Note: the PDK is modified. The flow below ran on IHP SG13G2 with a modified .lib file, in which the cells' delays, pin capacitances and power were randomly rescaled. The results are therefore not those of the original IHP SG13G2. The other PDK files (.lef, .gds, wire RC) are unchanged.

File: src/rtl/vga_prefetch.sv
`default_nettype none
// ============================================================================
// vga_prefetch : two-bank frame-buffer word prefetcher feeding the VGA display
// Revision     : 1.0
// ============================================================================
module vga_prefetch #(
  parameter int LOG_MEM     = 36,
  parameter int LOG_ADDR    = 19,
  parameter int FRAME_WORDS = 153600,
  parameter int MEM_LATENCY = 2,
  parameter int DEPTH       = 4
) (
  input  logic                clock,
  input  logic                reset_b,
  input  logic                frame_flag,
  input  logic                vga_flag,
  output logic [LOG_MEM-1:0]  vga_pixel,
  output logic                done_vga,
  output logic                mem_req,
  output logic [LOG_ADDR-1:0] mem_addr,
  input  logic                mem_grant,
  input  logic [LOG_MEM-1:0]  mem_read_data,
  output logic                underflow
);

  localparam int PTR_W = (DEPTH > 1) ? $clog2(DEPTH) : 1;
  localparam int CNT_W = $clog2(DEPTH + 1);
  localparam int SUM_W = $clog2(DEPTH + MEM_LATENCY + 1);
  localparam int IDX_W = LOG_ADDR - 1;
  localparam logic [IDX_W-1:0] LAST_IDX  = IDX_W'(FRAME_WORDS - 1);
  localparam logic [CNT_W-1:0] FULL_CNT  = CNT_W'(DEPTH);
  localparam logic [CNT_W-1:0] CUSHION   = CNT_W'(2);
  localparam logic [SUM_W-1:0] DEPTH_SUM = SUM_W'(DEPTH);

  typedef enum logic [0:0] {
    FILL   = 1'b0,
    STREAM = 1'b1
  } state_t;

  state_t                 state_q, state_d;
  logic                   armed_q, armed_d;
  logic                   bank_q, bank_d;
  logic [IDX_W-1:0]       idx_q, idx_d;
  logic [PTR_W-1:0]       wr_ptr_q, wr_ptr_d;
  logic [PTR_W-1:0]       rd_ptr_q, rd_ptr_d;
  logic [CNT_W-1:0]       count_q, count_d;
  logic [MEM_LATENCY-1:0] inflight_q, inflight_d;
  logic                   mem_req_q, mem_req_d;
  logic                   done_q, done_d;
  logic                   underflow_q, underflow_d;
  logic [LOG_MEM-1:0]     storage_q [DEPTH];

  logic                   issue;
  logic                   push;
  logic                   pop;
  logic                   wr_en;
  logic [SUM_W-1:0]       outstanding;

  always_comb begin
    issue       = mem_req_q & mem_grant;
    push        = inflight_q[MEM_LATENCY-1];
    pop         = vga_flag & done_q;
    wr_en       = 1'b0;
    armed_d     = 1'b1;
    state_d     = state_q;
    bank_d      = bank_q;
    idx_d       = idx_q;
    wr_ptr_d    = wr_ptr_q;
    rd_ptr_d    = rd_ptr_q;
    count_d     = count_q;
    inflight_d  = inflight_q;
    underflow_d = underflow_q | (vga_flag & ~done_q);

    if (frame_flag) begin
      // Flush: anything issued, returning or popped this cycle is dropped.
      bank_d     = ~bank_q;
      idx_d      = '0;
      wr_ptr_d   = '0;
      rd_ptr_d   = '0;
      count_d    = '0;
      inflight_d = '0;
      state_d    = FILL;
    end else begin
      if (issue) begin
        idx_d = (idx_q == LAST_IDX) ? '0 : idx_q + IDX_W'(1);
      end
      inflight_d[0] = issue;
      for (int i = 1; i < MEM_LATENCY; i++) begin
        inflight_d[i] = inflight_q[i-1];
      end
      if (push) begin
        wr_en    = 1'b1;
        wr_ptr_d = wr_ptr_q + PTR_W'(1);
      end
      if (pop) begin
        rd_ptr_d = rd_ptr_q + PTR_W'(1);
      end
      case ({push, pop})
        2'b10:   count_d = count_q + CNT_W'(1);
        2'b01:   count_d = count_q - CNT_W'(1);
        default: count_d = count_q;
      endcase
      if (state_q == FILL && count_d == FULL_CNT) begin
        state_d = STREAM;
      end
    end

    // Requests are reserved against FIFO space so returns can never overflow it.
    outstanding = SUM_W'(count_d);
    for (int i = 0; i < MEM_LATENCY; i++) begin
      outstanding = outstanding + SUM_W'(inflight_d[i]);
    end
    mem_req_d = armed_q & ~frame_flag & (outstanding < DEPTH_SUM);
    done_d    = (state_d == STREAM) ? (count_d != '0) : (count_d >= CUSHION);
  end

  always_ff @(posedge clock or negedge reset_b) begin
    if (!reset_b) begin
      state_q     <= FILL;
      armed_q     <= 1'b0;
      bank_q      <= 1'b0;
      idx_q       <= '0;
      wr_ptr_q    <= '0;
      rd_ptr_q    <= '0;
      count_q     <= '0;
      inflight_q  <= '0;
      mem_req_q   <= 1'b0;
      done_q      <= 1'b0;
      underflow_q <= 1'b0;
      for (int i = 0; i < DEPTH; i++) begin
        storage_q[i] <= '0;
      end
    end else begin
      state_q     <= state_d;
      armed_q     <= armed_d;
      bank_q      <= bank_d;
      idx_q       <= idx_d;
      wr_ptr_q    <= wr_ptr_d;
      rd_ptr_q    <= rd_ptr_d;
      count_q     <= count_d;
      inflight_q  <= inflight_d;
      mem_req_q   <= mem_req_d;
      done_q      <= done_d;
      underflow_q <= underflow_d;
      if (wr_en) begin
        storage_q[wr_ptr_q] <= mem_read_data;
      end
    end
  end

  assign vga_pixel = storage_q[rd_ptr_q];
  assign done_vga  = done_q;
  assign mem_req   = mem_req_q;
  assign mem_addr  = {bank_q, idx_q};
  assign underflow = underflow_q;

endmodule
`default_nettype wire
File: config.mk
export PLATFORM = ihp-sg13g2
export DESIGN_NAME = vga_prefetch
export DESIGN_NICKNAME = d
export VERILOG_FILES = /design/src/rtl/vga_prefetch.sv
export SDC_FILE = /design/constraint.sdc
export NUM_CORES = 1
export LEC_CHECK = 0
export BUFFER_PORTS_ARGS = -buffer_cell sg13g2_buf_2
export CORE_AREA = 20 20 226 229
export CTS_CLUSTER_SIZE = 4
export DETAILED_ROUTE_END_ITERATION = 6
export DIE_AREA = 0 0 246 249
export LIB_FILES = /design/modified/sg13g2_stdcell_typ_1p20V_25C.lib
export PLACE_DENSITY = 0.63
export SLEW_MARGIN = 0
export SYNTH_ARGS = -nofsm -noshare
export SYNTH_HDL_FRONTEND = slang
export SYNTH_SLANG_ARGS = --single-unit
File: constraint.sdc
create_clock -name clock -period 4.9 [get_ports clock]
set_input_delay 0.98 -clock clock [delete_from_list [all_inputs] [get_ports clock]]
set_output_delay 0.98 -clock clock [all_outputs]
set_load 0.005 [all_outputs]
File: ihp-sg13g2_excerpts/config.mk
# From ihp-sg13g2/config.mk (excerpt)
# A value set with ?= is a default, which the design's own settings replace.
export DONT_USE_CELLS += \
sg13g2_lgcp_1 \
sg13g2_sighold \
sg13g2_slgcp_1 \
sg13g2_dfrbp_2
export IO_PLACER_V ?= Metal2
export IO_PLACER_H ?= Metal3
export CORE_MARGIN ?= 17.5
export PLACE_DENSITY ?= 0.65
export MIN_ROUTING_LAYER    ?= Metal2
export MAX_ROUTING_LAYER    ?= Metal5
File: ihp-sg13g2_excerpts/tech.lef
# From ihp-sg13g2/lef/sg13g2_tech.lef (excerpt)
LAYER Metal2
  TYPE ROUTING ;
  DIRECTION VERTICAL ;
  PITCH 0.48 ;
  WIDTH 0.20 ;
END Metal2
LAYER Metal3
  TYPE ROUTING ;
  DIRECTION HORIZONTAL ;
  PITCH 0.42 ;
  WIDTH 0.20 ;
END Metal3
LAYER Metal4
  TYPE ROUTING ;
  DIRECTION VERTICAL ;
  PITCH 0.48 ;
  WIDTH 0.20 ;
END Metal4
LAYER Metal5
  TYPE ROUTING ;
  DIRECTION HORIZONTAL ;
  PITCH 0.42 ;
  WIDTH 0.20 ;
END Metal5
# From ihp-sg13g2/lef/sg13g2_stdcell.lef (excerpt)
SITE CoreSite
  CLASS CORE ;
  SIZE 0.48 BY 3.78 ;
END CoreSite
File: ihp-sg13g2_excerpts/setRC.tcl
# From ihp-sg13g2/setRC.tcl (excerpt)
# Resistance in kohm and capacitance in pF, per um of wire. Final timing uses extracted values instead.
set_layer_rc -layer Metal2 -resistance 2.53519E-03 -capacitance 1.69121E-04
set_layer_rc -layer Metal3 -resistance 1.54329E-03 -capacitance 1.82832E-04
set_layer_rc -layer Metal4 -resistance 6.31424E-04 -capacitance 1.66454E-04
set_layer_rc -layer Metal5 -resistance 6.84051E-04 -capacitance 8.57431E-05
set_wire_rc -signal -resistance 2.07259E-03 -capacitance 1.73072E-04
set_wire_rc -clock -resistance 2.48603E-03 -capacitance 1.44812E-04
File: ihp-sg13g2_excerpts/modified/cells.lib
/* modified .lib (not the original values) */
/* An excerpt, not the whole library; the values are the modified ones that the flow read. Cells:
   for some kinds of gate, the type with the most instances after synthesis of run 1. Some cells of
   the worst setup path after layout of run 1 are included. Some of that path's arcs have their
   delay table, with only the index points near the path's slews and loads. Of an arc's conditions,
   only those that set its delay on the path are kept. The other tables are samples, cut to their
   first index points. Other cells, attributes and tables are omitted. */
/* /design/modified/sg13g2_stdcell_typ_1p20V_25C.lib (modified) */
library (sg13g2_stdcell_typ_1p20V_25C) {
  delay_model : table_lookup;
  capacitive_load_unit (1,pf);
  leakage_power_unit : "1pW";
  time_unit : "1ns";
  voltage_unit : "1V";
  nom_voltage : 1.2;
  power_lut_template (POWER_7x7ds1) {
    variable_1 : input_transition_time;
    variable_2 : total_output_net_capacitance;
  }
  lu_table_template (TIMING_DELAY_7x7ds1) {
    variable_1 : input_net_transition;
    variable_2 : total_output_net_capacitance;
  }
  power_lut_template (passive_POWER_7x1ds1) {
    variable_1 : input_transition_time;
  }
  cell (sg13g2_a21oi_1) {
    area : 9.072;
    cell_leakage_power : 148.82;
    pin (Y) {
      direction : "output";
      function : "!((A1*A2)+B1)";
      timing () {
        related_pin : "A1";
        timing_sense : negative_unate;
        timing_type : combinational;
        cell_rise (TIMING_DELAY_7x7ds1) {
          index_1 ("0.0186, 0.0966, 0.174");
          index_2 ("0.001, 0.0234, 0.039");
          values ( \
            "0.0492557, 0.187638, 0.282173", \
            "0.0762802, 0.22172, 0.3167", \
            "0.0910734, 0.250375, 0.346563" \
          );
        }
      }
    }
    pin (A1) {
      direction : "input";
      capacitance : 0.00213988;
      rise_capacitance : 0.00212;
      fall_capacitance : 0.00215976;
    }
    pin (A2) {
      direction : "input";
      capacitance : 0.00216514;
      rise_capacitance : 0.00219803;
      fall_capacitance : 0.00213224;
    }
    pin (B1) {
      direction : "input";
      capacitance : 0.00204359;
      rise_capacitance : 0.00209365;
      fall_capacitance : 0.00199353;
    }
  }
  cell (sg13g2_and2_1) {
    area : 9.072;
    cell_leakage_power : 253.202;
    pin (X) {
      direction : "output";
      function : "(A*B)";
      timing () {
        related_pin : "A";
        timing_sense : positive_unate;
        timing_type : combinational;
        cell_rise (TIMING_DELAY_7x7ds1) {
          index_1 ("0.0186, 0.0966, 0.174");
          index_2 ("0.001, 0.0234, 0.039");
          values ( \
            "0.0967943, 0.19722, 0.261026", \
            "0.143791, 0.245638, 0.309333", \
            "0.174632, 0.277685, 0.34171" \
          );
        }
      }
    }
    pin (A) {
      direction : "input";
      capacitance : 0.00261884;
      rise_capacitance : 0.0026207;
      fall_capacitance : 0.00261696;
    }
    pin (B) {
      direction : "input";
      capacitance : 0.0026122;
      rise_capacitance : 0.00266718;
      fall_capacitance : 0.00255722;
    }
  }
  cell (sg13g2_buf_1) {
    area : 7.2576;
    cell_leakage_power : 170.991;
    pin (X) {
      direction : "output";
      function : "A";
      timing () {
        related_pin : "A";
        timing_sense : positive_unate;
        timing_type : combinational;
        cell_rise (TIMING_DELAY_7x7ds1) {
          index_1 ("0.0186, 0.0966, 0.174, 0.3294, 0.6408, 1.263");
          index_2 ("0.0648, 0.108, 0.18");
          values ( \
            "0.378543, 0.575589, 0.903998", \
            "0.434092, 0.631439, 0.959689", \
            "0.469498, 0.666581, 0.995327", \
            "0.521187, 0.71804, 1.04647", \
            "0.596365, 0.792486, 1.1207", \
            "0.703809, 0.900196, 1.22671" \
          );
        }
      }
    }
    pin (A) {
      direction : "input";
      capacitance : 0.00162964;
      rise_capacitance : 0.00165077;
      fall_capacitance : 0.00160852;
    }
  }
  cell (sg13g2_buf_2) {
    area : 9.072;
    pin (X) {
      direction : "output";
      function : "A";
      timing () {
        related_pin : "A";
        timing_sense : positive_unate;
        timing_type : combinational;
        cell_fall (TIMING_DELAY_7x7ds1) {
          index_1 ("0.0186, 0.0966, 0.174");
          index_2 ("0.001, 0.0468");
          values ( \
            "0.100118, 0.201012", \
            "0.159619, 0.262644", \
            "0.198738, 0.304887" \
          );
        }
      }
    }
    pin (A) {
      direction : "input";
      capacitance : 0.00188587;
      rise_capacitance : 0.00191736;
      fall_capacitance : 0.00185437;
    }
  }
  cell (sg13g2_dfrbpq_1) {
    area : 48.9888;
    cell_leakage_power : 1179.29;
    pin (Q) {
      direction : "output";
      function : "IQ";
      timing () {
        related_pin : "CLK";
        timing_sense : non_unate;
        timing_type : rising_edge;
        cell_rise (TIMING_DELAY_7x7ds1) {
          index_1 ("0.0186, 0.0966");
          index_2 ("0.001, 0.0234, 0.039");
          values ( \
            "0.148496, 0.210478, 0.251628", \
            "0.184189, 0.246717, 0.287977" \
          );
        }
      }
    }
    pin (CLK) {
      direction : "input";
      capacitance : 0.00243732;
      rise_capacitance : 0.00261303;
      fall_capacitance : 0.00223232;
      internal_power () {
        rise_power (passive_POWER_7x1ds1) {
          index_1 ("0.0186, 0.0966, 0.174");
          values ( \
            "0.00618621, 0.00596988, 0.00598466" \
          );
        }
      }
    }
    pin (D) {
      direction : "input";
      capacitance : 0.00124927;
      rise_capacitance : 0.00124039;
      fall_capacitance : 0.00125815;
    }
    pin (RESET_B) {
      direction : "input";
      capacitance : 0.00447626;
      rise_capacitance : 0.004485;
      fall_capacitance : 0.00446897;
    }
    ff (IQ,IQN) {
      clear : "RESET_B'";
      clocked_on : "CLK";
      next_state : "D";
    }
  }
  cell (sg13g2_inv_1) {
    area : 5.4432;
    cell_leakage_power : 75.6038;
    pin (Y) {
      direction : "output";
      function : "!(A)";
      timing () {
        related_pin : "A";
        timing_sense : negative_unate;
        timing_type : combinational;
        cell_rise (TIMING_DELAY_7x7ds1) {
          index_1 ("0.0186, 0.0966");
          index_2 ("0.001, 0.0234, 0.039");
          values ( \
            "0.0275567, 0.113762, 0.171704", \
            "0.0533768, 0.170688, 0.230938" \
          );
        }
      }
    }
    pin (A) {
      direction : "input";
      capacitance : 0.0029248;
      rise_capacitance : 0.00297758;
      fall_capacitance : 0.00287202;
    }
  }
  cell (sg13g2_mux2_1) {
    area : 18.144;
    cell_leakage_power : 347.338;
    pin (X) {
      direction : "output";
      function : "(!S*A0)+(S*A1)";
      internal_power () {
        related_pin : "S";
        rise_power (POWER_7x7ds1) {
          index_1 ("0.0186, 0.0966");
          index_2 ("0.001, 0.0234");
          values ( \
            "0.00707988, 0.00737675", \
            "0.00700864, 0.00729045" \
          );
        }
      }
    }
    pin (A0) {
      direction : "input";
      capacitance : 0.00197419;
      rise_capacitance : 0.00200434;
      fall_capacitance : 0.00194404;
    }
    pin (A1) {
      direction : "input";
      capacitance : 0.00204807;
      rise_capacitance : 0.0020781;
      fall_capacitance : 0.00201805;
    }
    pin (S) {
      direction : "input";
      capacitance : 0.00358572;
      rise_capacitance : 0.00361858;
      fall_capacitance : 0.00355286;
    }
  }
  cell (sg13g2_mux4_1) {
    area : 38.1024;
    pin (X) {
      direction : "output";
      function : "(A0*(!S0*!S1))+(A1*(S0*!S1))+(A2*(!S0*S1))+(A3*(S0*S1))";
      timing () {
        related_pin : "S0";
        timing_sense : negative_unate;
        timing_type : combinational;
        when : "(A2 * !A3 * S1)";
        cell_fall (TIMING_DELAY_7x7ds1) {
          index_1 ("0.174, 0.3294, 0.6408");
          index_2 ("0.001, 0.0234, 0.039");
          values ( \
            "0.446658, 0.585488, 0.654109", \
            "0.510579, 0.64908, 0.717422", \
            "0.606075, 0.745037, 0.813152" \
          );
        }
      }
    }
    pin (A0) {
      direction : "input";
      capacitance : 0.0019755;
      rise_capacitance : 0.00200637;
      fall_capacitance : 0.00194463;
    }
    pin (A1) {
      direction : "input";
      capacitance : 0.00195942;
      rise_capacitance : 0.00198839;
      fall_capacitance : 0.00193045;
    }
    pin (A2) {
      direction : "input";
      capacitance : 0.00197455;
      rise_capacitance : 0.00200419;
      fall_capacitance : 0.0019449;
    }
    pin (A3) {
      direction : "input";
      capacitance : 0.0020184;
      rise_capacitance : 0.00204721;
      fall_capacitance : 0.00198958;
    }
    pin (S0) {
      direction : "input";
      capacitance : 0.00585663;
      rise_capacitance : 0.00697977;
      fall_capacitance : 0.0047335;
    }
    pin (S1) {
      direction : "input";
      capacitance : 0.00356282;
      rise_capacitance : 0.00360204;
      fall_capacitance : 0.00352359;
    }
  }
  cell (sg13g2_nand3_1) {
    area : 9.072;
    cell_leakage_power : 133.393;
    pin (Y) {
      direction : "output";
      function : "!(A*B*C)";
      timing () {
        related_pin : "A";
        timing_sense : negative_unate;
        timing_type : combinational;
        cell_rise (TIMING_DELAY_7x7ds1) {
          index_1 ("0.0186, 0.0966");
          index_2 ("0.001, 0.0234");
          values ( \
            "0.0338166, 0.117991", \
            "0.0650683, 0.174726" \
          );
        }
      }
    }
    pin (A) {
      direction : "input";
      capacitance : 0.00233261;
      rise_capacitance : 0.00236175;
      fall_capacitance : 0.00230348;
    }
    pin (B) {
      direction : "input";
      capacitance : 0.00243769;
      rise_capacitance : 0.00252308;
      fall_capacitance : 0.0023523;
    }
    pin (C) {
      direction : "input";
      capacitance : 0.00241313;
      rise_capacitance : 0.0025112;
      fall_capacitance : 0.00231505;
    }
  }
  cell (sg13g2_nor2_1) {
    area : 7.2576;
    cell_leakage_power : 198.187;
    pin (Y) {
      direction : "output";
      function : "!(A+B)";
      timing () {
        related_pin : "A";
        timing_sense : negative_unate;
        timing_type : combinational;
        cell_rise (TIMING_DELAY_7x7ds1) {
          index_1 ("0.0186, 0.0966");
          index_2 ("0.001, 0.0234, 0.039");
          values ( \
            "0.0474011, 0.195396, 0.296846", \
            "0.07414, 0.230565, 0.332357" \
          );
        }
      }
    }
    pin (A) {
      direction : "input";
      capacitance : 0.00276702;
      rise_capacitance : 0.00274108;
      fall_capacitance : 0.00279295;
    }
    pin (B) {
      direction : "input";
      capacitance : 0.00265634;
      rise_capacitance : 0.00272342;
      fall_capacitance : 0.00258926;
    }
  }
  cell (sg13g2_o21ai_1) {
    area : 9.072;
    cell_leakage_power : 153.234;
    pin (Y) {
      direction : "output";
      function : "!((A1+A2)*B1)";
      timing () {
        related_pin : "A1";
        timing_sense : negative_unate;
        timing_type : combinational;
        cell_rise (TIMING_DELAY_7x7ds1) {
          index_1 ("0.0186, 0.0966, 0.174");
          index_2 ("0.001, 0.0234");
          values ( \
            "0.0868939, 0.290715", \
            "0.123953, 0.332842", \
            "0.148049, 0.368895" \
          );
        }
      }
    }
    pin (A1) {
      direction : "input";
      capacitance : 0.00316926;
      rise_capacitance : 0.00325633;
      fall_capacitance : 0.00308218;
    }
    pin (A2) {
      direction : "input";
      capacitance : 0.00314016;
      rise_capacitance : 0.00331589;
      fall_capacitance : 0.00296444;
    }
    pin (B1) {
      direction : "input";
      capacitance : 0.00301705;
      rise_capacitance : 0.00310164;
      fall_capacitance : 0.00293246;
    }
  }
  cell (sg13g2_or4_1) {
    area : 14.5152;
    cell_leakage_power : 227.119;
    pin (X) {
      direction : "output";
      function : "(A+B+C+D)";
      timing () {
        related_pin : "A";
        timing_sense : positive_unate;
        timing_type : combinational;
        cell_rise (TIMING_DELAY_7x7ds1) {
          index_1 ("0.0186, 0.0966, 0.174");
          index_2 ("0.001, 0.0234, 0.039");
          values ( \
            "0.116861, 0.23734, 0.31378", \
            "0.19139, 0.311604, 0.38807", \
            "0.24289, 0.365241, 0.441429" \
          );
        }
      }
    }
    pin (A) {
      direction : "input";
      capacitance : 0.00258785;
      rise_capacitance : 0.00260102;
      fall_capacitance : 0.00257468;
    }
    pin (B) {
      direction : "input";
      capacitance : 0.00249715;
      rise_capacitance : 0.00253225;
      fall_capacitance : 0.00246206;
    }
    pin (C) {
      direction : "input";
      capacitance : 0.00246439;
      rise_capacitance : 0.00251537;
      fall_capacitance : 0.00241342;
    }
    pin (D) {
      direction : "input";
      capacitance : 0.00238229;
      rise_capacitance : 0.00248657;
      fall_capacitance : 0.00227801;
    }
  }
  cell (sg13g2_tiehi) {
    area : 7.2576;
    cell_leakage_power : 68.518;
    pin (L_HI) {
      direction : "output";
      function : "1";
    }
  }
  cell (sg13g2_xor2_1) {
    area : 14.5152;
    cell_leakage_power : 258.744;
    pin (X) {
      direction : "output";
      function : "(A^B)";
      timing () {
        related_pin : "A";
        timing_sense : non_unate;
        timing_type : combinational;
        cell_rise (TIMING_DELAY_7x7ds1) {
          index_1 ("0.0186, 0.0966");
          index_2 ("0.001, 0.0234");
          values ( \
            "0.060488, 0.196387", \
            "0.0899598, 0.23048" \
          );
        }
      }
      internal_power () {
        related_pin : "B";
        rise_power (POWER_7x7ds1) {
          index_1 ("0.0186, 0.0966, 0.174");
          index_2 ("0.001, 0.0234, 0.039");
          values ( \
            "0.0066794, 0.00628583, 0.00608235", \
            "0.00602436, 0.00597218, 0.00584071", \
            "0.00587805, 0.00589796, 0.00580148" \
          );
        }
      }
    }
    pin (A) {
      direction : "input";
      capacitance : 0.00586018;
      rise_capacitance : 0.00592992;
      fall_capacitance : 0.00579042;
    }
    pin (B) {
      direction : "input";
      capacitance : 0.00523832;
      rise_capacitance : 0.00532111;
      fall_capacitance : 0.00515554;
    }
  }
}
(results with the modified .lib)
Word-level counts from Yosys, hierarchy flattened
Index checks and enable logic that the tools add are counted.

Output and inout port bits: 58. Bits of input ports: 41. Register bits: 177. Logic and storage cells: 71.

Add/sub/neg operators: 7. Equal/unequal tests: 4. Bitwise gates (word level): 12. Order comparisons: 5. Reduce and logical (&&, ||, !) cells: 6. Muxes and demuxes: 22.

Operators by type and width (number): bitwise mux 144 bit (1); 2-to-1 mux 36 bit (3); binary-select mux 36 bit (select 2 bit) (1); demux 36 bit (select 2 bit) (1); 2-to-1 mux 18 bit (3); adder 18 x 1 -> 18 bit, second input constant (1); equality test 18 bit, second input constant (1); 2-to-1 mux 2 bit (5); adder 3 x 1 -> 3 bit (2); greater-or-equal comparator 3 bit, second input constant (2); 2-to-1 mux 3 bit (2); NOT 2 -> 3 bit (2); case mux 3 bit (2 select lines) (1); nonzero test 2 bit (3); bitwise AND 1 bit (5); 2-to-1 mux 1 bit (5); adder 2 x 1 -> 2 bit, second input constant (2); NOT 1 bit (4); adder 3 x 1 -> 3 bit, second input constant (1); equality test 3 bit, second input constant (1); greater-or-equal comparator 3 x 2 -> 1 bit, second input constant (1); less-than comparator 3 x 1 -> 1 bit, second input constant (1); less-than comparator 3 bit, second input constant (1); nonzero test 3 bit (1); 5 further kinds (6).

Longest topological paths before layout
Gate-level depths: netlist of run 1.

Depth after elaboration: 9. Gate-level depth with buffers: 8. Gate-level depth less buffers: 6.

Worst setup path before layout of run 1
OpenSTA, ideal clock, no wires.

Path type: reg2out. Start: register rd_ptr_q[0]. End: output vga_pixel[17]. Buffers on the path: 3. Arrival: 1.374 ns. Setup slack: 2.546 ns. Stages on the path, launching flop included: 5. Required time: 3.920 ns. Cells stage by stage: dfrbpq_1 > buf_1 > buf_2 > buf_2 > mux4_1.

Cells in the longest elaborated chain, start to end: 4.

Ends and longest elaborated chain: start: declaration (RTL line 45) `logic [PTR_W-1:0] rd_ptr_q, rd_ptr_d;`; start signal: assignment (RTL line 139) `rd_ptr_q <= rd_ptr_d;`; NOT 2 -> 3 bit (implied by the code) (RTL line 151) `assign vga_pixel = storage_q[rd_ptr_q];`; binary-select mux 36 bit (select 2 bit) (RTL line 151); 2-to-1 mux 36 bit (implied by the code) (2 in series) (RTL line 151); end: declaration (RTL line 17) `output logic [LOG_MEM-1:0] vga_pixel,`.

No other way between the ends. The select of a mux whose other input is x is not followed.

Worst setup path in the final report of run 1
Start: register rd_ptr_q[0]. End: output vga_pixel[12].

The elaborated chain is that of the path after synthesis.

Use of the excerpt's cells after synthesis of run 1
Instances and area: dfrbpq_1 (number 177, area 8671.0 um2); mux2_1 (number 146, area 2649.0 um2); mux4_1 (number 36, area 1371.7 um2); nor2_1 (number 30, area 217.7 um2); xor2_1 (number 17, area 246.8 um2); buf_1 (number 17, area 123.4 um2); nand3_1 (number 10, area 90.7 um2); inv_1 (number 6, area 32.7 um2); a21oi_1 (number 5, area 45.4 um2); and2_1 (number 5, area 45.4 um2); o21ai_1 (number 4, area 36.3 um2); buf_2 (number 3, area 27.2 um2); or4_1 (number 1, area 14.5 um2); tiehi (number 1, area 7.3 um2); types not in the excerpt (16) (number 77, area 1028.7 um2); total (number 535, area 14607.6 um2).

Slew, load and delay along the final worst setup path of run 1
Loads are pin plus wire capacitance. Wire resistance can move a delay away from a plain table lookup.

Path type: reg2out. Launch clock arrival: 0.5878 ns.

Arc by arc: dfrbpq_1 (arc CLK to Q, transitions rise to rise, wire delay to the input 0.0000 ns, slew at the input 0.0498 ns, output load 0.0201 pF, arc delay 0.2158 ns, output arrival 0.8035 ns); buf_1 (arc A to X, transitions rise to rise, wire delay to the input 0.0000 ns, slew at the input 0.0847 ns, output load 0.0873 pF, arc delay 0.5257 ns, output arrival 1.3293 ns); buf_1 (arc A to X, transitions rise to rise, wire delay to the input 0.0040 ns, slew at the input 0.5872 ns, output load 0.0837 pF, arc delay 0.6679 ns, output arrival 2.0012 ns); mux4_1 (arc S0 to X, transitions rise to fall, wire delay to the input 0.0027 ns, slew at the input 0.5652 ns, output load 0.0058 pF, arc delay 0.6123 ns, output arrival 2.6161 ns); buf_2 (arc A to X, transitions fall to fall, wire delay to the input 0.0001 ns, slew at the input 0.0989 ns, output load 0.0093 pF, arc delay 0.1794 ns, output arrival 2.7956 ns).

Arrival: 2.7958 ns. Required time: 3.9200 ns. Setup slack: 1.1242 ns.

(results with the modified .lib)
==> metrics.md, run 1 <==
| Metric | Value |
|---|---|
| Outcome | `finished with violations` |
| Failing checks | `fanout limit` |
| Post-DP HPWL | `between 15,000 and 20,000 µm` |
| CTS root buffer | `buf_8` |
| Crit path max fanout | `8` |
| Sequential Power Share | `46.1%` |
| CTS buffer count | `49` |
| Xor/xnor cell area share of the yosys netlist | `2.48%` |
| DR iter-0 viols | `153` |
| Syn nets | `576` |
| First-pass GRT wire length | `40,900 µm` |
| Maxcap violations | `0` |
| RSZ-0062 raised after global routing | `false` |
| #FFs+latches synth | `177` |
| Die W | `246 µm` |
| TritonCTS clock tree | `done` |
| Min-delay worst type | `register to register` |
| Largest family of logic cells by synthesized area | `multiplexers` |
| Final Hold Viols | `0` |
| Pwr Density | `between 100 and 150 nW/µm²` |
| Arr. time, crit path | `about 2.8 ns` |
| Tmin final | `roughly 3.8 ns` |
| Final GP Congestion | `0.543` |
| WP data required | `about 3.9 ns` |
| Grt Metal2 use | `13.9%` |
| Max_slew headroom | `71.2%` |
| Post-CTS resize count | `0` |
| Area grow syn2layout | `17.4%` |
| Reg clk slew, reported paths | `0.05 ns` |
| Clk Latency, worst-skew pair | `~0.6 ns` |
| Leading cell type in the layout, fill and taps excluded | `dfrbpq_1` |
| Post-layout util | `40.9%` |
| Tap Count | `0` |
| Mean Syn Cell Area | `roughly 27 µm²` |
| Leak | `2110 nW` |
| Largest net degree at the start of global routing | `17` |
| Initial antenna violation count | `0` |
| Setup crit end kind | `primary output` |
| Design area | `17,100 µm²` |
| Clock Tree Buf Depth | `3` |
| Commonest cells after routing, fill and taps aside | `dfrbpq_1, mux2_1, buf_2` |
| Synth warnings | `1` |
| CP Class | `register to primary output` |
| GRT Metal3 Usage | `9.88%` |
| Net Switching | `0.508 mW` |
| Sw Share | `20.2%` |
| Die height | `around 250 µm` |
| DRT antenna net count | `0` |
| Period utilization | `77.1%` |
| # rows | `54` |
| VDD IR max | `1390 µV` |
| Nets | `between 700 and 800` |
| Final Max Tran Viols | `0` |
| Placed Area | `15,400 µm²` |
| Post-synthesis mux area share | `27.5%` |
| # clock sinks | `177` |
| Clk pwr share | `46.9%` |
| Wire per inst | `about 37 µm` |
| Cell-internal power | `2.00 mW` |
| Fin Setup TNS | `0 ns` |
| Synth unique cells | `30` |
| Worst Tran Pin Value | `0.722 ns` |
| Synth Instances | `535` |
| Final WL | `~27,000 µm` |
| Layer with the highest usage | `Metal2` |
| Sequential area share after synthesis | `59.4%` |
| Compound-Gate Fraction of Synth Area | `1.14%` |
| Vias in the first global route | `5,510` |
| Core area | `41,900 µm²` |
| GR Layer Usage Metal4 | `0%` |
| Hold slack | `roughly 0.27 ns` |
| Initial Util | `34.8%` |
| Post-Syn Area | `14,600 µm²` |
| Startpoint class of the critical path | `register` |
| Fmax | `265 MHz` |
| Post-route clock skew | `0.00817 ns` |
| Cts hold-fix bufs | `0` |
| Final setup vio count | `0` |
| Max-fanout violation count | `1` |
| Ports | `99` |
| IO buf count | `a little under 100` |
| Overall routing resource usage | `5.83%` |
| N_diodes | `0` |
| # H-tree levels | `5` |
| Grt ovf | `0` |
| Proportion of layout cells with a drive suffix above 1 | `22.9%` |
| Simple-Gate Fraction of Synth Area | `roughly 5.3%` |
| Vias/cell | `6.60` |
| Drc violations | `0` |
| Post-CTS Setup Inserts | `0` |
| Combinational Power Share | `7.0%` |
| Die area | `61,300 µm²` |
| Vias post-DR | `between 4,000 and 5,000` |
| Drt pass-1 iters | `4` |
==> registers in the layout, summed over array words and instances (netlist names) <==
name	count
count_q	3
mem_req	1
storage_q	144
done_vga	1
wr_ptr_q	2
armed_q	1
bank_q	1
inflight_q	2
idx_q	18
underflow	1
state_q	1
rd_ptr_q	2
==> worst paths after layout <==
check | endpoint | startpoint | cells after the start | slack, ns
max in group asynchronous | storage_q[124] | reset_b | 5 | 2.76
worst max register to register | storage_q[75] | inflight_q[1] | 5 | 2.60
worst max-delay path | vga_pixel[12] | rd_ptr_q[0] | 4 | 1.12
min in group asynchronous | storage_q[65] | reset_b | 1 | 0.68
worst min-delay path | bank_q | bank_q | 1 | 0.27
worst min register to register | bank_q | bank_q | 1 | 0.27
==> per-layer routing <==
metal / wire length (µm) / up-vias
Metal1: - / 2475
Metal3: 12500 / 22
Metal5: 0 / -
Metal2: 13900 / 2295
Metal4: 117 / 0
==> cell type report <==
type,count,area (µm²)
Sequential cell,177,8670
Clock buffer,64,1720
Timing Repair Buffer,167,1390
Tie cell,1,7.26
Inverter,6,32.7
Fill cell,2436,24800
Multi-Input combinational cell,311,5320
==> power by group through the flow <==
stage               clock, mW  sequential [mW]  combinational, mW
finish                   1.18             1.16              0.177
global route             1.26             1.16              0.197
CTS                      1.20             1.16              0.184
detailed placement          0             1.17              0.181
global placement            0             1.17              0.178
floorplan                   0             1.16             0.0930
==> cells in the mapped netlist, drive strengths merged <==
master | count | share of area [%]
inv | 6 | 0.22
nand2 | 10 | 0.50
nor3 | 6 | 0.37
xor2 | 17 | 1.7
nor2 | 30 | 1.5
xnor2 | 8 | 0.79
nand4 | 5 | 0.37
a22oi | 3 | 0.22
a221oi | 1 | 0.099
and2 | 5 | 0.31
or4 | 1 | 0.099
nand2b | 8 | 0.50
nor2b | 6 | 0.37
a21o | 3 | 0.26
buf | 40 | 3.9
nand3 | 10 | 0.62
or2 | 1 | 0.062
and3 | 4 | 0.35
a21oi | 5 | 0.31
o21ai | 4 | 0.25
dfrbpq | 177 | 59
nor4 | 2 | 0.22
mux2 | 146 | 18
mux4 | 36 | 9.4
tiehi | 1 | 0.050
==> cells by family (layout without fill, tap and decap cells) <==
group | count (synthesis) | count (layout)
AOI/OAI and AO/OA | 16 | 16
muxes | 182 | 182
buffers and inverters | 46 | 237
other | 1 | 1
xor gates and xnor gates | 25 | 25
and+or+nand+nor | 88 | 88
DFF | 177 | 177
==> through the flow <==
stage	std cells	power [mW]	setup WS [ns]
global route	726	2.62	0.901
CTS	726	2.54	1.01
detailed placement	662	1.36	1.49
global placement	662	1.35	1.57
floorplan	535	1.26	2.55
finish	726	2.51	1.12
==> worst max-delay path, cell delays in order (launching register included) <==
cell	delay, ns
dfrbpq_1	0.22
buf_1	0.53
buf_1	0.67
mux4_1	0.61
buf_2	0.18
Power figures use the tool's default switching activity.
==> inputs of run 2 (changes only) <==
--- a/config.mk
+++ b/config.mk
@@ -11,7 +11,7 @@
 export DETAILED_ROUTE_END_ITERATION = 6
 export DIE_AREA = 0 0 246 249
 export LIB_FILES = /design/modified/sg13g2_stdcell_typ_1p20V_25C.lib
-export PLACE_DENSITY = 0.63
+export PLACE_DENSITY = 0.65
 export SLEW_MARGIN = 0
 export SYNTH_ARGS = -nofsm -noshare
 export SYNTH_HDL_FRONTEND = slang
==> constraint.sdc (replaced) <==
create_clock -name clock -period 3.1 [get_ports clock]
set_input_delay 0.62 -clock clock [delete_from_list [all_inputs] [get_ports clock]]
set_output_delay 0.62 -clock clock [all_outputs]
set_load 0.005 [all_outputs]
(results with the modified .lib)
==> metrics.md, run 2 (synthesized netlist as in run 1, its figures left out) <==
| Metric | Value |
|---|---|
| Leak | `2110 nW` |
| Pre-CTS WS | `0.629 ns` |
| Wire per inst | `around 37 µm` |
| Hold slack | `approximately 0.28 ns` |
| CTS buffer count | `about 50` |
| # clock sinks | `177` |
| Post-route clock skew | `between 0.02 and 0.025 ns` |
| Setup ws final | `0.221 ns` |
| # rows | `54` |
| Post-DP HPWL | `~20,000 µm` |
| Core area | `41,900 µm²` |
| Die area | `about 61,000 µm²` |
| Final Max Tran Viols | `0` |
| Pwr Density | `231 nW/µm²` |
| Final setup vio count | `0` |
| Proportion of layout cells with a drive suffix above 1 | `23.6%` |
| Capture point of the worst reg-to-reg path | `storage_q[131]` |
| Final WL | `27,100 µm` |
| Leading cell type in the layout, fill and taps excluded | `dfrbpq_1` |
| Clock Tree Buf Depth | `3` |
| Crit path max fanout | `8` |
| Commonest cells after routing, fill and taps aside | `dfrbpq_1, mux2_1, buf_2` |
| Grt ovf | `0` |
| Arr. time, crit path | `roughly 2.3 ns` |
| Area grow syn2layout | `18.0%` |
| Final GP Congestion | `0.532` |
| Nets | `765` |
| Vias post-DR | `4,898` |
| # fillers | `approximately 2,400` |
| Largest net degree at the start of global routing | `17` |
| Tap Count | `0` |
| Drt pass-1 iters | `4` |
| Post-CTS Setup Inserts | `0` |
| Initial antenna violation count | `0` |
| Failing checks | `fanout limit` |
| Placed insts | `673` |
| Vias/cell | `6.65` |
| Max reg flops | `144` |
| WP data required | `2.48 ns` |
| Fin Setup TNS | `0 ns` |
| Reg clk slew, reported paths | `0.04 ns` |
| CTS root buffer | `buf_8` |
| TritonCTS clock tree | `done` |
| Period utilization | `between 90% and 100%` |
| VDD IR max | `3540 µV` |
| Clk Latency, worst-skew pair | `0.61 ns` |
| Drc violations | `0` |
| Overall routing resource usage | `5.91%` |
| Tmin final | `2.88 ns` |
| Finished Layout Cells | `737` |
| Largest registers | `storage_q x144, idx_q x18, count_q x3` |
| # H-tree levels | `5` |
| N_diodes | `0` |
| DR iter-0 viols | `between 150 and 200` |
| First-pass GRT wire length | `41,400 µm` |
| Die W | `approximately 250 µm` |
| Outcome | `finished with violations` |
| Vias in the first global route | `between 5,000 and 6,000` |
| Max-fanout violation count | `1` |
| Post-CTS resize count | `0` |
| Worst Setup EP | `vga_pixel[29]` |
| RSZ-0062 raised after global routing | `false` |
| Fmax | `347 MHz` |
| Ports | `99` |
| Worst R2R Path Depth | `5` |
| Max_slew headroom | `79.6%` |
| Initial Util | `a little over a third` |
| Biggest register | `storage_q` |
| Startpoint class of the critical path | `register` |
| Setup crit end kind | `primary output` |
| Maxcap violations | `0` |
| CP Class | `register to primary output` |
| Die height | `249 µm` |
| DRT antenna net count | `0` |
| Final Hold Viols | `0` |
| Launch point of the critical path | `rd_ptr_q[0]` |
| IO buf count | `a little under 100` |
| Min-delay worst type | `register to register` |
| Worst Tran Pin Value | `0.511 ns` |
| Worst r2r src | `inflight_q[1]` |
| R2r setup slk | `1.25 ns` |
| Cts hold-fix bufs | `0` |
[run 2: critical path, stage by stage (launching register included)]
cell and delay (ns):
dfrbpq_1 0.30, buf_1 0.53, mux4_1 0.64, buf_2 0.20
[run 2: worst min-delay path by stage]
stage	from	to	slack, ns	depth (start not counted)
floorplan	bank_q	bank_q	0.24	1
global placement	bank_q	bank_q	0.26	1
detailed placement	underflow	underflow	0.26	1
CTS	vga_flag	underflow	0.25	2
global route	mem_read_data[3]	storage_q[39]	0.26	2
finish	bank_q	bank_q	0.28	1
[run 2: final cells by class]
| class | count | area (µm²) | area share (%) |
|---|---|---|---|
| multi-input combinational | 311 | 5320 | 30.9 |
| timing repair buffer | 178 | 1490 | 8.63 |
| tie | 1 | 7.26 | 0.0421 |
| inverter | 6 | 32.7 | 0.189 |
| clock buffer | 64 | 1720 | 9.99 |
| sequential | 177 | 8670 | 50.3 |
[run 2: routing by layer]
layer / wire length [µm] / track usage (%) / up-vias / part of all wire, %
Metal1: - / - / 2500 / -
Metal2: 14500 / 14.4 / 2361 / 53
Metal3: 12500 / 9.75 / 37 / 46
Metal4: 177 / 0 / 0 / 0.65
Metal5: 0 / 0 / - / 0
[run 2: metrics by stage]
stage | total power, mW | util [%] | instance area [µm²]
after floorplan | 1.99 | - | 14600
after global placement | 2.14 | 37.0 | 15500
after detailed placement | 2.15 | 37.0 | 15500
after CTS | 4.02 | 41.1 | 17200
after global routing | 4.16 | 41.1 | 17200
final | 3.98 | 41.1 | 17200
[run 2: where the power goes]
part	switching, mW	internal [mW]
Combinational	0.131	0.155
Sequential	0.0339	1.80
Clock	0.649	1.21
==> inputs of run 3 (changes only) <==
--- a/config.mk
+++ b/config.mk
@@ -11,7 +11,8 @@
 export DETAILED_ROUTE_END_ITERATION = 6
 export DIE_AREA = 0 0 246 249
 export LIB_FILES = /design/modified/sg13g2_stdcell_typ_1p20V_25C.lib
-export PLACE_DENSITY = 0.65
+export MAX_ROUTING_LAYER = Metal4
+export PLACE_DENSITY = 0.63
 export SLEW_MARGIN = 0
 export SYNTH_ARGS = -nofsm -noshare
 export SYNTH_HDL_FRONTEND = slang
==> constraint.sdc (replaced) <==
create_clock -name clock -period 2.8 [get_ports clock]
set_input_delay 0.56 -clock clock [delete_from_list [all_inputs] [get_ports clock]]
set_output_delay 0.56 -clock clock [all_outputs]
set_load 0.005 [all_outputs]
(results with the modified .lib)
==> metrics.md, run 3 (synthesized netlist as in run 1, its figures left out) <==
| Metric | Value |
|---|---|
| Placed insts | `679` |
| Arr. time, crit path | `1.98 ns` |
| Vias in the first global route | `around 5,500` |
| Hold EP | `idx_q[5]` |
| DR iter-0 viols | `175` |
| Sw Share | `20.1%` |
| Capture point of the worst reg-to-reg path | `storage_q[9]` |
| Final setup vio count | `0` |
| Post-DP HPWL | `roughly 20,000 µm` |
| Worst Tran Pin Value | `roughly 0.70 ns` |
| Min-delay worst type | `input port to register` |
| Grt Metal2 use | `14.0%` |
| Grt ovf | `0` |
| Period utilization | `90.7%` |
| RSZ-0062 raised after global routing | `false` |
| CP Class | `register to primary output` |
| Sequential Power Share | `46.2%` |
| GR Layer Usage Metal4 | `0%` |
| TritonCTS clock tree | `done` |
| Max reg flops | `144` |
| Layer with the highest usage | `Metal2` |
| Worst path slowest cell | `mux4_1` |
| Wire per inst | `35.9 µm` |
| Drt pass-1 iters | `4` |
| Core area | `41,900 µm²` |
| Leading cell type in the layout, fill and taps excluded | `dfrbpq_1` |
| WP data required | `2.24 ns` |
| Final WL | `26,700 µm` |
| CTS buffer count | `49` |
| # clock sinks | `~180` |
| VDD IR max | `2430 µV` |
| Cell-internal power | `3.51 mW` |
| Worst R2R Path Depth | `4` |
| Post-route clock skew | `0.00568 ns` |
| Failing checks | `fanout limit` |
| # rows | `54` |
| Combinational Power Share | `7.1%` |
| Leak | `approximately 2100 nW` |
| Biggest register | `storage_q` |
| Ports | `between 90 and 100` |
| Vias/cell | `6.54` |
| Critical-path cell list | `buf_1 -> buf_2 -> mux4_1 -> buf_2` |
| Final GP Congestion | `0.669` |
| First-pass GRT wire length | `40,500 µm` |
| Clock Tree Buf Depth | `3` |
| Initial antenna violation count | `0` |
| Worst r2r src | `inflight_q[1]` |
| Hold Path Depth | `2` |
| Crit path top cell by count | `buf_2` |
| Clk Latency, worst-skew pair | `0.59 ns` |
| Final Max Tran Viols | `0` |
| N_diodes | `0` |
| Drc violations | `0` |
| Largest registers | `storage_q x144, idx_q x18, count_q x3` |
| Initial Util | `between 30% and 40%` |
| Outcome | `finished with violations` |
| GRT Metal3 Usage | `9.68%` |
| Proportion of layout cells with a drive suffix above 1 | `roughly a quarter` |
| DRT antenna net count | `0` |
| Crit path max fanout | `7` |
| IO buf count | `98` |
| Crit path largest cell delay | `0.33 ns` |
| Largest net degree at the start of global routing | `17` |
| Die height | `249 µm` |
| Maxcap violations | `0` |
| Net Switching | `just under 0.9 mW` |
| Area grow syn2layout | `18.7%` |
| Hold_sp | `frame_flag` |
| Finished Layout Cells | `743` |
| Die area | `roughly 61,000 µm²` |
| Setup crit end kind | `primary output` |
| Post-CTS Setup Inserts | `0` |
| Final Hold Viols | `0` |
| Launch point of the critical path | `rd_ptr_q[1]` |
| Clk pwr share | `46.8%` |
| # H-tree levels | `5` |
| Commonest cells after routing, fill and taps aside | `dfrbpq_1, mux2_1, buf_2` |
| Vias post-DR | `a little under 5,000` |
| Nets | `771` |
| Fmax | `roughly 400 MHz` |
| Post-layout util | `41.3%` |
| Max_slew headroom | `between 70% and 80%` |
| Tap Count | `0` |
| Overall routing resource usage | `under 10%` |
| Max-fanout violation count | `1` |
| Crit path max-delay family | `buffers and inverters` |
| Reg clk slew, reported paths | `0.05 ns` |
| Worst path buffer plus inverter count | `3` |
| R2r setup slk | `0.80 ns` |
| Die W | `246 µm` |
| CTS root buffer | `buf_8` |
| Tmin final | `2.54 ns` |
| Pwr Density | `253 nW/µm²` |
| Startpoint class of the critical path | `register` |
## run 3: changes by cell type in the layout (fill, tap and decap cells not counted)
cell      previous run  this run
buf_1               70        68
dfrbpq_1           177       176
dfrbpq_2             0         1
buf_4               15        16
buf_2              108       113
buf_8               33        35
## run 3: power groups by stage
stage | clock, mW | sequential, mW | combinational (mW)
6_report | 2.05 | 2.03 | 0.311
4_1_cts | 2.09 | 2.03 | 0.320
5_1_grt | 2.20 | 2.04 | 0.346
2_1_floorplan | 0 | 2.04 | 0.163
3_3_place_gp | 0 | 2.05 | 0.312
3_5_place_dp | 0 | 2.06 | 0.317
## run 3: worst max path at each step
stage	slack (ns)	endpoint	cells past startpoint
2_1_floorplan	0.87	vga_pixel[17]	4
3_3_place_gp	0.27	storage_q[58]	6
4_1_cts	-0.03	vga_pixel[28]	4
3_5_place_dp	0.16	storage_q[89]	6
5_1_grt	0.06	vga_pixel[17]	4
6_report	0.26	vga_pixel[17]	4
## run 3: final cells by class
cell class	count	area (µm²)
clock buffer	64	1720
fill	2408	24600
inverter	6	32.7
multi-input combinational	311	5320
sequential	177	8670
tie	1	7.26
timing repair buffer	184	1580
## run 3: stage by stage
step	setup TNS, ns	setup slack [ns]	hold WS [ns]	cell area, µm²	total power, mW
floorplan	0	0.866	0.242	14600	2.20
global placement	0	0.271	0.258	15600	2.36
detailed placement	0	0.160	0.257	15600	2.37
CTS	-0.0363	-0.0270	0.167	17300	4.43
global route	0	0.0554	0.156	17300	4.58
finish	0	0.260	0.199	17300	4.39
## run 3: timing repair
action / 4_1_cts / 5_1_grt
resized for setup: 6 / 4
hold buffers: 0 / 0
setup endpoints to repair: 19 / 13
## run 3: worst register-to-register path: stages, from the launching register on
cell	delay [ns]
dfrbpq_1	0.26
nand3_1	0.19
nor2_1	0.51
buf_1	0.51
mux2_1	0.41
## run 3: routing by layer
layer / part of all wire, % / wire, µm
Metal2: 54 / 14300
Metal3: 46 / 12300
Metal4: 0.43 / 115
Metal5: 0 / 0
